### src/rtl/config_loader_pkg.sv
// Shared definitions for the configuration chain loader: byte width,
// FSM state encoding and a helper for left-aligning partial readback bytes.
package config_loader_pkg;

    localparam int CFG_BYTE_W = 8;
    localparam int BIT_IDX_W  = $clog2(CFG_BYTE_W);

    typedef enum logic [1:0] {
        IDLE  = 2'd0,
        FETCH = 2'd1,
        SHIFT = 2'd2,
        DONE  = 2'd3
    } loader_state_e;

    // Moves a byte whose newest bit sits at position 0 up so that bit
    // last_idx lands at the MSB; the vacated low bits become zero.
    function automatic logic [CFG_BYTE_W-1:0] left_align(
        input logic [CFG_BYTE_W-1:0] bits,
        input logic [BIT_IDX_W-1:0]  last_idx
    );
        logic [BIT_IDX_W-1:0] sh;
        sh = BIT_IDX_W'(CFG_BYTE_W - 1) - last_idx;
        return bits << sh;
    endfunction

endpackage

### src/rtl/cfg_readback_deser.sv
// Readback deserializer: collects tail bits MSB-first (LSB-in shifting),
// emits a byte with a one-cycle valid after every 8 bits, and on flush
// emits any partial byte left-aligned with zero low bits.
module cfg_readback_deser
    import config_loader_pkg::*;
(
    input  logic                  clk,
    input  logic                  rst,
    input  logic                  sample_en,
    input  logic                  tail_bit,
    input  logic                  flush,
    output logic [CFG_BYTE_W-1:0] rb_data,
    output logic                  rb_valid
);

    logic [CFG_BYTE_W-1:0] sr;
    logic [CFG_BYTE_W-1:0] sr_next;
    logic [BIT_IDX_W-1:0]  cnt;
    logic                  byte_full;

    assign sr_next   = {sr[CFG_BYTE_W-2:0], tail_bit};
    assign byte_full = (cnt == BIT_IDX_W'(CFG_BYTE_W - 1));

    // Shift in sampled bits; publish a byte when full or at session end.
    always_ff @(posedge clk) begin
        if (rst) begin
            sr       <= '0;
            cnt      <= '0;
            rb_data  <= '0;
            rb_valid <= 1'b0;
        end else begin
            rb_valid <= 1'b0;
            if (sample_en) begin
                if (byte_full || flush) begin
                    rb_data  <= left_align(sr_next, cnt);
                    rb_valid <= 1'b1;
                    sr       <= '0;
                    cnt      <= '0;
                end else begin
                    sr  <= sr_next;
                    cnt <= cnt + 1'b1;
                end
            end
        end
    end

endmodule

### src/rtl/config_chain_loader.sv
// Configuration chain loader: pulls bitstream bytes over a valid/ready
// port and shifts them MSB-first into a ccff chain of CHAIN_LEN bits,
// while deserializing the bits leaving the chain tail for readback.
//
// Handshake: a byte transfers on a rising edge where cfg_valid and
// cfg_ready are both 1; cfg_ready is high only in FETCH and does not
// depend on cfg_valid, so the source may hold cfg_valid as long as it likes.
module config_chain_loader
    import config_loader_pkg::*;
#(
    parameter int CHAIN_LEN = 32,
    parameter int CNT_W     = $clog2(CHAIN_LEN + 1)
) (
    input  logic                  prog_clk,
    input  logic                  prog_reset,
    input  logic                  start,
    input  logic [CFG_BYTE_W-1:0] cfg_data,
    input  logic                  cfg_valid,
    output logic                  cfg_ready,
    output logic                  ccff_head,
    output logic                  chain_shift_en,
    input  logic                  ccff_tail,
    output logic [CFG_BYTE_W-1:0] rb_data,
    output logic                  rb_valid,
    output logic                  busy,
    output logic                  done,
    output loader_state_e         dbg_state
);

    loader_state_e         state;
    loader_state_e         state_next;
    logic [CFG_BYTE_W-1:0] shreg;
    logic [BIT_IDX_W-1:0]  bit_idx;
    logic [CNT_W-1:0]      bit_cnt;
    logic                  done_q;
    logic                  last_bit;
    logic                  byte_end;
    logic                  session_end;

    // The chain is full when the bit now on ccff_head is number CHAIN_LEN.
    assign last_bit    = (bit_cnt == CNT_W'(CHAIN_LEN - 1));
    assign byte_end    = (bit_idx == BIT_IDX_W'(CFG_BYTE_W - 1));
    assign session_end = (state == SHIFT) && last_bit;
    assign done        = done_q;
    assign dbg_state   = state;

    // State register.
    always_ff @(posedge prog_clk) begin
        if (prog_reset) begin
            state <= IDLE;
        end else begin
            state <= state_next;
        end
    end

    // Next-state and Moore outputs; the head bit is forced low off-shift.
    always_comb begin
        state_next     = state;
        cfg_ready      = 1'b0;
        chain_shift_en = 1'b0;
        ccff_head      = 1'b0;
        busy           = 1'b0;
        case (state)
            IDLE: begin
                if (start) begin
                    state_next = FETCH;
                end
            end
            FETCH: begin
                busy      = 1'b1;
                cfg_ready = 1'b1;
                if (cfg_valid) begin
                    state_next = SHIFT;
                end
            end
            SHIFT: begin
                busy           = 1'b1;
                chain_shift_en = 1'b1;
                ccff_head      = shreg[CFG_BYTE_W-1];
                if (last_bit) begin
                    state_next = DONE;
                end else if (byte_end) begin
                    state_next = FETCH;
                end
            end
            DONE: begin
                state_next = IDLE;
            end
            default: begin
                state_next = IDLE;
            end
        endcase
    end

    // Datapath: byte latch, bit counters and the sticky done flag.
    always_ff @(posedge prog_clk) begin
        if (prog_reset) begin
            shreg   <= '0;
            bit_idx <= '0;
            bit_cnt <= '0;
            done_q  <= 1'b0;
        end else begin
            case (state)
                IDLE: begin
                    if (start) begin
                        bit_cnt <= '0;
                        done_q  <= 1'b0;
                    end
                end
                FETCH: begin
                    if (cfg_valid) begin
                        shreg   <= cfg_data;
                        bit_idx <= '0;
                    end
                end
                SHIFT: begin
                    shreg   <= {shreg[CFG_BYTE_W-2:0], 1'b0};
                    bit_idx <= bit_idx + 1'b1;
                    bit_cnt <= bit_cnt + 1'b1;
                    if (last_bit) begin
                        done_q <= 1'b1;
                    end
                end
                default: begin
                end
            endcase
        end
    end

    cfg_readback_deser u_readback (
        .clk       (prog_clk),
        .rst       (prog_reset),
        .sample_en (chain_shift_en),
        .tail_bit  (ccff_tail),
        .flush     (session_end),
        .rb_data   (rb_data),
        .rb_valid  (rb_valid)
    );

endmodule
### config.mk
export PLATFORM = ihp-sg13g2
export DESIGN_NAME = config_chain_loader
export DESIGN_NICKNAME = d
export VERILOG_FILES = /design/src/rtl/config_loader_pkg.sv /design/src/rtl/cfg_readback_deser.sv /design/src/rtl/config_chain_loader.sv
export SDC_FILE = /design/constraint.sdc
export NUM_CORES = 1
export LEC_CHECK = 0
export BUFFER_PORTS_ARGS = -buffer_cell sg13g2_buf_2
export CAP_MARGIN = 20
export CORE_MARGIN = 20
export CORE_UTILIZATION = 40
export CTS_BUF_LIST = sg13g2_buf_4 sg13g2_buf_8 sg13g2_buf_16
export DETAILED_ROUTE_END_ITERATION = 10
export HOLD_SLACK_MARGIN = 0.15
export PLACE_DENSITY = 0.67
export SLEW_MARGIN = 25
export SYNTH_ARGS = -nofsm -noshare
export SYNTH_HDL_FRONTEND = slang
export SYNTH_SLANG_ARGS = --single-unit
### constraint.sdc
create_clock -name prog_clk -period 2 [get_ports prog_clk]
set_input_delay 0.4 -clock prog_clk [delete_from_list [all_inputs] [get_ports prog_clk]]
set_output_delay 0.4 -clock prog_clk [all_outputs]
set_load 0.02 [all_outputs]
==> results.py, run 1 <==
metrics = {
    "placed_design": {
        "dp_hpwl_um": 5050,
        "place_congestion": 0.467,
        "post_dp_cell_area_um2": 4440,
        "portBuffers": 28,
        "dpl.cell_count": 296,
    },
    "setup_path": {
        "crit_family": "simple AND/OR/NAND/NOR gates",
        "regToRegSetupSlack_ns": 0.74,
        "cp_cell_sequence": "nand2b_1 > inv_2 > and2_1 > buf_2",
        "path_class": "reg2out",
        "cp_slowest_cell": "dfrbpq_1",
        "rr_startpoint": "u_readback.cnt[1]",
        "arrival_ns": 1.00,
        "cp_max_fo": 8,
        "required_ns": 1.60,
        "reg2reg_depth": 6,
        "crit_buf_inv": 2,
        "reg2reg_to": "u_readback.rb_data[7]",
        "critPathLaunchType": "register",
        "critPathCaptureType": "output pin",
        "critPathMaxStageDelay_ns": 0.26,
    },
    "synthesis": {
        "synth_top_area_share_pct": 46.9,
        "synth-seq-area-share_pct": 46.9,
        "syn_inst": 231,
        "ys_types": 31,
        "yosys.area.top_type": "dfrbpq_1",
        "ys_seq_elements": 39,
        "synth_area_leaders": "dfrbpq_1, mux2_1, nor2_1, a21oi_1, mux4_1",
        "yosys_warnings": 1,
        "netlist_area_um2": 4080,
        "synth_area_per_cell_um2": 17.6,
    },
    "pwr": {
        "p_leak_nw": 322,
        "power_w": 0.00156,
        "ir_worst_vdd_v": 0.00244,
        "p_per_area_nw_per_um2": 340,
    },
    "drt": {
        "drt_first_pass_iters": 4,
        "via_count": 1812,
        "drt_iter0_drc": 124,
        "wl_per_cell_um": 21.3,
        "drc": 0,
        "antenna_left": 0,
        "wl_um": 6510,
        "drt-vias-per-instance": 5.92,
    },
    "grt": {
        "grt.total_usage_pct": 4.84,
        "grt_overflow_total": 0,
        "grt_pass1_vias": 1873,
        "grt_max_degree": 9,
        "antenna_found_initial": 0,
        "grt_pass1_wl_um": 10900,
    },
    "clocking": {
        "cts_hold_buffers": 0,
        "cts_resized": 0,
        "clockBufferDepth": 2,
        "cts_tree": "built",
        "clk_pin_slew_ns": 0.04,
        "numClockSinks": 39,
        "cts_setup_buffers": 0,
        "cts_root_buf": "buf_4",
        "h-tree-depth": 3,
        "numCtsBuffers": 9,
        "clock_latency_ns": 0.23,
    },
    "timing": {
        "hold_violations": 0,
        "fin_tns_setup_ns": 0,
        "fanout_violations": 0,
        "period_share_pct": 70.2,
        "maxSlewViolCount": 0,
        "setup_viol": 0,
        "grt_setup_unrepaired": "no",
        "slew_headroom_pct": 79.5,
        "final.setup_skew_ns": 0.00383,
        "clock.fmax_mhz": 713,
        "tightest_slew_ns": 0.513,
        "min_period_ns": 1.40,
    },
    "hold_path": {
        "hold_path_depth": 2,
        "hold_start": "u_readback.rb_data[4]",
        "hold_end": "u_readback.rb_data[4]",
        "hp-class": "reg2reg",
    },
    "cells_and_area": {
        "antenna_cells": 0,
        "fillers": 562,
        "fin_util_pct": 48.3,
        "fin_cells": 306,
        "nets": 320,
        "seq_area_um2": 1910,
        "synthToLayoutAreaGrowth_pct": 12.3,
        "stdcell_area_um2": 4580,
        "drive_above_1_share_pct": 14.1,
        "multi_input_area_um2": 1830,
    },
    "floorplan": {
        "coreArea_um2": 9480,
        "rows": 25,
        "dieArea_um2": 19900,
        "start_util_pct": 43.0,
        "io_pins": 29,
        "dieWidth_um": 141,
        "taps": 0,
        "dieHeight_um": 141,
    },
    "job": {
        "maxCapViolCount": 0,
    },
    "outcome": {
        "run_status": "completed",
    },
}
cells in the mapped netlist:
cell type   n
a21o_2      1
a21oi_1    22
a21oi_2     2
a221oi_1    2
a22oi_1    12
and2_1      6
and3_1      2
and4_1      1
buf_1       5
buf_2       3
buf_4       5
buf_8       7
dfrbpq_1   39
inv_1       3
inv_2       1
mux2_1     16
mux4_1      5
nand2_1     4
nand2_2     1
nand2b_1    5
nand3_1     4
nand3b_1    6
nand4_1     5
nor2_1     35
nor2b_1     3
nor2b_2     1
nor3_1     15
nor4_1      1
o21ai_1    16
or2_1       2
tiehi       1
metal layers:
layer   global-route usage [%]  wire length [um]  vias up
Metal1                       -                 -      974
Metal2                    12.6              3620      820
Metal3                    7.39              2820       18
Metal4                       0                71        0
Metal5                       0                 0        -
layout by cell type (no fill, tap or decap), drive strengths merged, types with 6 or more instances in the layout:
cell    count
buf        56
a21oi      24
tiehi      39
dfrbpq     39
mux2       16
o21ai      16
nor3       15
and2        6
nor2       35
a22oi      12
nand3b      6
power by group:
group | total [W] | switching (W) | internal (W)
combinational | 0.000131 | 0.0000762 | 0.0000548
clock | 0.000333 | 0.000167 | 0.000166
sequential | 0.00109 | 0.0000108 | 0.00108
metrics by stage:
stage,setup slack (ns),hold slack (ns)
after global routing,0.471,0.308
after floorplan,0.724,0.288
after CTS,0.577,0.291
after global placement,0.767,0.278
final,0.597,0.288
after detailed placement,0.732,0.279
area by class of cell:
| type | instances | share of cell area (%) |
|---|---|---|
| inverter | 4 | 0.515 |
| tie | 39 | 6.18 |
| timing repair buffer | 47 | 8.56 |
| sequential | 39 | 41.7 |
| multi-input combinational | 167 | 40.1 |
| clock inverter | 1 | 0.119 |
| clock buffer | 9 | 2.85 |
worst reg2reg max path: stages (launching register included):
cell and delay (ns):
dfrbpq_1 0.20, buf_1 0.16, buf_1 0.22, mux4_1 0.29, mux2_1 0.12, nor3_1 0.09
nor3_1 0.06
registers in the layout, summed over array words and instances, names as in the netlist:
| signal | cells |
|---|---|
| bit_cnt | 6 |
| bit_idx | 3 |
| dbg_state | 2 |
| done | 1 |
| shreg | 8 |
| u_readback.cnt | 3 |
| u_readback.rb_data | 8 |
| u_readback.rb_valid | 1 |
| u_readback.sr | 7 |
kinds of logic after synthesis:
family | Yosys count | share of synthesized area (%)
AOI/OAI and AO/OA | 55 | 13.4
buffers and inverters | 24 | 7.97
DFF | 39 | 46.9
muxes | 21 | 11.8
other | 1 | 0.178
and+or+nand+nor | 91 | 19.8
worst max path at each step:
| stage | endpoint | slack, ns | from | depth (start not counted) |
|---|---|---|---|---|
| 6_report | ccff_head | 0.60 | dbg_state[1] | 4 |
| 5_1_grt | ccff_head | 0.47 | dbg_state[1] | 4 |
| 4_1_cts | ccff_head | 0.58 | dbg_state[1] | 4 |
| 3_5_place_dp | bit_idx[1] | 0.73 | cfg_valid | 6 |
| 3_3_place_gp | bit_idx[1] | 0.77 | cfg_valid | 6 |
| 2_1_floorplan | busy | 0.72 | dbg_state[0] | 6 |
Note: power is estimated with default switching activity, not from simulation.
==> run 2: changes to the inputs <==
==> constraint.sdc (replaced) <==
create_clock -name prog_clk -period 1.3 [get_ports prog_clk]
set_input_delay 0.26 -clock prog_clk [delete_from_list [all_inputs] [get_ports prog_clk]]
set_output_delay 0.26 -clock prog_clk [all_outputs]
set_load 0.02 [all_outputs]
==> run 2 against run 1 <==
Compared with the run above: combinational power up 57%; critical path type unchanged; flip-flop and latch count unchanged; sequential power up 55%; core utilization up 0.55 points; worst hold slack worse by 0.029 ns; setup slack worse by 0.50 ns; global-route usage about the same; largest cell class unchanged; critical path depth unchanged; register-to-register slack worse by 0.59 ns.
==> results.py, run 2 (synthesized netlist as in run 1, its figures left out) <==
metrics = {
    "outcome": {
        "run_status": "completed",
    },
    "cells_and_area": {
        "stdcell_area_um2": 4630,
        "top_regs": "shreg: 8 flops, u_readback.rb_data: 8 flops, u_readback.sr: 7 flops",
        "synthToLayoutAreaGrowth_pct": 13.6,
        "drive_above_1_share_pct": 15.9,
        "final_cell_mix": "dfrbpq_1, tiehi, nor2_1, buf_2, a21oi_1",
        "nets": 323,
        "antenna_cells": 0,
        "fin_cells": 309,
    },
    "setup_path": {
        "critPathCaptureType": "output pin",
        "cp_slowest_cell": "dfrbpq_1",
        "rr_startpoint": "bit_cnt[1]",
        "startpoint": "dbg_state[1]",
        "critPathLaunchType": "register",
        "cp_max_fo": 7,
        "arrival_ns": 0.94,
        "path_class": "reg2out",
        "critPathMaxStageDelay_ns": 0.26,
        "cp_cell_sequence": "buf_1 > nor2_2 > or2_1 > buf_2",
        "required_ns": 1.04,
    },
    "drt": {
        "antenna_left": 0,
        "route.metal3.wl_um": 2680,
        "drt-metal2-wl_um": 3610,
        "wl_per_cell_um": 21.5,
        "wl_um": 6650,
        "drc": 0,
        "drt_first_pass_iters": 4,
        "via_count": 1784,
        "drt-vias-per-instance": 5.77,
        "drt_iter0_drc": 122,
        "dr_wl_metal4_um": 323,
    },
    "pwr": {
        "ir_worst_vdd_v": 0.00341,
        "p_leak_nw": 321,
        "p_per_area_nw_per_um2": 519,
    },
    "floorplan": {
        "rows": 25,
        "io_pins": 29,
        "dieWidth_um": 141,
        "taps": 0,
        "coreArea_um2": 9480,
        "start_util_pct": 43.0,
        "dieHeight_um": 141,
        "dieArea_um2": 19900,
    },
    "hold_path": {
        "hp-class": "in2reg",
        "hold_start": "ccff_tail",
    },
    "clocking": {
        "cts_hold_buffers": 0,
        "cts_tree": "built",
        "cts_resized": 1,
        "cts_setup_buffers": 0,
        "numCtsBuffers": 9,
        "numClockSinks": 39,
        "h-tree-depth": 3,
        "clock_latency_ns": 0.22,
        "cts_root_buf": "buf_4",
        "clockBufferDepth": 2,
        "clk_pin_slew_ns": 0.04,
    },
    "timing": {
        "maxSlewViolCount": 0,
        "fin_tns_setup_ns": 0,
        "min_period_ns": 1.20,
        "final.setup_skew_ns": 0.00538,
        "whs_ns": 0.259,
        "fanout_violations": 0,
        "grt_setup_unrepaired": "no",
        "period_share_pct": 92.3,
        "setup_viol": 0,
        "slew_headroom_pct": 81.7,
        "tightest_slew_ns": 0.460,
        "hold_violations": 0,
        "clock.fmax_mhz": 834,
    },
    "placed_design": {
        "post_dp_cell_area_um2": 4490,
        "dpl.cell_count": 299,
        "place_congestion": 0.469,
        "dp_hpwl_um": 5160,
        "portBuffers": 28,
    },
    "grt": {
        "grt_overflow_total": 0,
        "grt_pass1_vias": 1842,
        "grt_pass1_wl_um": 10900,
        "grt.total_usage_pct": 4.83,
        "grt_max_degree": 9,
        "antenna_found_initial": 0,
    },
    "job": {
        "maxCapViolCount": 0,
    },
}
-- run 2: cell types whose count changed in the layout (fill, tap and decap cells not counted) --
cell | before | now
nand2b_2 | 0 | 1
nor2_1 | 35 | 34
buf_2 | 28 | 31
nor2_2 | 0 | 1
nand2b_1 | 5 | 4
buf_1 | 19 | 18
buf_8 | 0 | 1
-- run 2: report_power, final --
part / internal, W / switching [W]
registers: 0.00167 / 0.0000191
clock network: 0.000256 / 0.000257
logic: 0.0000907 / 0.000116
total: 0.00201 / 0.000392
-- run 2: layer usage --
metal / vias up / part of all wire, % / track usage, %
Metal5: - / 0.65 / 0
Metal4: 2 / 4.9 / 0.142
Metal3: 39 / 40 / 6.92
Metal2: 768 / 54 / 13.1
Metal1: 975 / - / -
-- run 2: path summary, 6_finish.rpt --
kind | to | depth (start not counted) | slack [ns]
worst max-delay path | busy | 4 | 0.10
worst min-delay path | u_readback.sr[0] | 3 | 0.26
worst max register to register | u_readback.sr[4] | 4 | 0.15
worst min register to register | u_readback.rb_data[7] | 2 | 0.29
-- run 2: metrics by stage --
step           power, W  setup slack [ns]  util, %
2_1_floorplan   0.00186             0.164        -
3_3_place_gp    0.00191             0.156     47.3
3_5_place_dp    0.00191             0.134     47.3
4_1_cts         0.00243            0.0407     48.8
5_1_grt         0.00249           0.00396     48.9
6_report        0.00241             0.100     48.9
-- run 2: area by class of cell --
class,instances,area (um^2)
Inverter,4,23.6
Sequential cell,39,1910
Clock inverter,1,5.44
Clock buffer,9,131
Timing Repair Buffer,50,435
Tie cell,39,283
Multi-Input combinational cell,167,1840
Fill cell,555,4850
-- run 2: critical path, delay by kind of cell (launching register included) --
kind / cells / cell delay (ns)
buf+inv: 2 / 0.27
flops: 1 / 0.26
simple gates: 2 / 0.18
==> run 3: changes to the inputs <==
==> constraint.sdc (replaced) <==
create_clock -name prog_clk -period 1.4 [get_ports prog_clk]
set_input_delay 0.28 -clock prog_clk [delete_from_list [all_inputs] [get_ports prog_clk]]
set_output_delay 0.28 -clock prog_clk [all_outputs]
set_load 0.02 [all_outputs]
==> run 3 against run 2 <==
Compared with the run above: core utilization down 0.31 points; design area shrank 0.63%; first-iteration DRC count is 1.6% lower; flip-flop and latch count is the same; critical path type unchanged; clock skew increased by 0.0034 ns.
==> results.py, run 3 (synthesized netlist as in run 1, its figures left out) <==
metrics = {
    "pwr": {
        "ir_worst_vdd_v": 0.00321,
        "p_per_area_nw_per_um2": 486,
        "power_w": 0.00224,
        "p_leak_nw": 322,
    },
    "grt": {
        "grt.total_usage_pct": 4.76,
        "grt_max_degree": 9,
        "grt_overflow_total": 0,
        "antenna_found_initial": 0,
        "grt_pass1_wl_um": 10700,
        "grt_pass1_vias": 1822,
    },
    "hold_path": {
        "hp-class": "in2reg",
    },
    "clocking": {
        "clk_pin_slew_ns": 0.05,
        "cts_hold_buffers": 0,
        "cts_setup_buffers": 0,
        "clockBufferDepth": 2,
        "cts_tree": "built",
        "cts_root_buf": "buf_4",
        "clock_latency_ns": 0.23,
        "numCtsBuffers": 9,
        "cts_resized": 0,
        "h-tree-depth": 3,
        "numClockSinks": 39,
    },
    "timing": {
        "period_share_pct": 91.2,
        "slew_headroom_pct": 82.2,
        "grt_setup_unrepaired": "no",
        "fanout_violations": 0,
        "final.setup_skew_ns": 0.00878,
        "maxSlewViolCount": 0,
        "setup_ws_ns": 0.123,
        "clock.fmax_mhz": 783,
        "fin_tns_setup_ns": 0,
        "min_period_ns": 1.28,
        "tightest_slew_ns": 0.446,
        "hold_violations": 0,
        "setup_viol": 0,
    },
    "floorplan": {
        "rows": 25,
        "dieArea_um2": 19900,
        "taps": 0,
        "coreArea_um2": 9480,
        "dieHeight_um": 141,
        "start_util_pct": 43.0,
        "io_pins": 29,
        "dieWidth_um": 141,
    },
    "cells_and_area": {
        "antenna_cells": 0,
        "final_cell_mix": "dfrbpq_1, tiehi, nor2_1, buf_2, a21oi_1",
        "multi_input_area_um2": 1840,
        "drive_above_1_share_pct": 14.9,
        "top_regs": "shreg: 8 flops, u_readback.rb_data: 8 flops, u_readback.sr: 7 flops",
        "fillers": 565,
        "seq_area_um2": 1910,
        "synthToLayoutAreaGrowth_pct": 12.9,
        "nets": 322,
    },
    "drt": {
        "drt_iter0_drc": 120,
        "antenna_left": 0,
        "drc": 0,
        "wl_um": 6640,
        "drt_first_pass_iters": 4,
        "wl_per_cell_um": 21.6,
        "drt-vias-per-instance": 5.87,
        "via_count": 1809,
    },
    "placed_design": {
        "portBuffers": 28,
        "dp_hpwl_um": 5200,
        "pre_cts_ws_ns": 0.213,
        "place_congestion": 0.461,
    },
    "setup_path": {
        "regToRegSetupSlack_ns": 0.22,
        "required_ns": 1.12,
        "critPathLaunchType": "register",
        "cp_max_fo": 8,
        "path_class": "reg2out",
        "critPathCaptureType": "output pin",
        "arrival_ns": 1.00,
    },
    "outcome": {
        "run_status": "completed",
    },
    "job": {
        "maxCapViolCount": 0,
    },
}
==> run 3: cell types whose count changed in the layout (fill, tap and decap cells not counted) <==
cell	previous run	this run
buf_1	18	19
buf_2	31	30
buf_8	1	0
nor2_1	34	35
nor2_2	1	0
==> run 3: final cells by class <==
type | count | share of cell area (%)
tie cells | 39 | 6.15
clock inverters | 1 | 0.118
multi-input cells | 167 | 40.0
repair buffers | 49 | 8.91
flip-flops and latches | 39 | 41.5
inverters | 4 | 0.512
clock buffers | 9 | 2.84
==> run 3: final timing paths <==
kind              cells past startpoint                     to                   from
hold / removal                        2       u_readback.sr[4]             prog_reset
setup reg to reg                      4       u_readback.sr[3]             bit_cnt[1]
hold reg to reg                       2  u_readback.rb_data[4]  u_readback.rb_data[4]
setup / recovery                      5                   busy           dbg_state[0]
==> run 3: metrics by stage <==
stage | hold WS [ns] | instance area, um^2 | utilization (%) | std cells
after floorplan | 0.288 | 4350 | - | 269
after global placement | 0.277 | 4460 | 47.0 | 298
after detailed placement | 0.280 | 4460 | 47.0 | 298
after CTS | 0.217 | 4600 | 48.5 | 308
after global routing | 0.208 | 4600 | 48.6 | 308
final | 0.221 | 4600 | 48.6 | 308
==> run 3: report_power, final <==
part / total [W] / internal, W / switching, W
registers: 0.00156 / 0.00155 / 0.0000162
clock network: 0.000485 / 0.000237 / 0.000247
logic: 0.000190 / 0.0000805 / 0.000110
total: 0.00224 / 0.00187 / 0.000373
==> run 3: layer usage <==
layer	GRT usage (%)	wire length (um)	up-vias
Metal5	0	0	-
Metal4	0	83	0
Metal3	6.85	2750	21
Metal2	13.0	3810	814
Metal1	-	-	974
==> run 3: critical path, cell delays in order (launching register included) <==
cell and delay [ns]:
dfrbpq_1 0.20, buf_2 0.13, inv_1 0.11, nor2_1 0.12, or2_1 0.10, buf_2 0.09
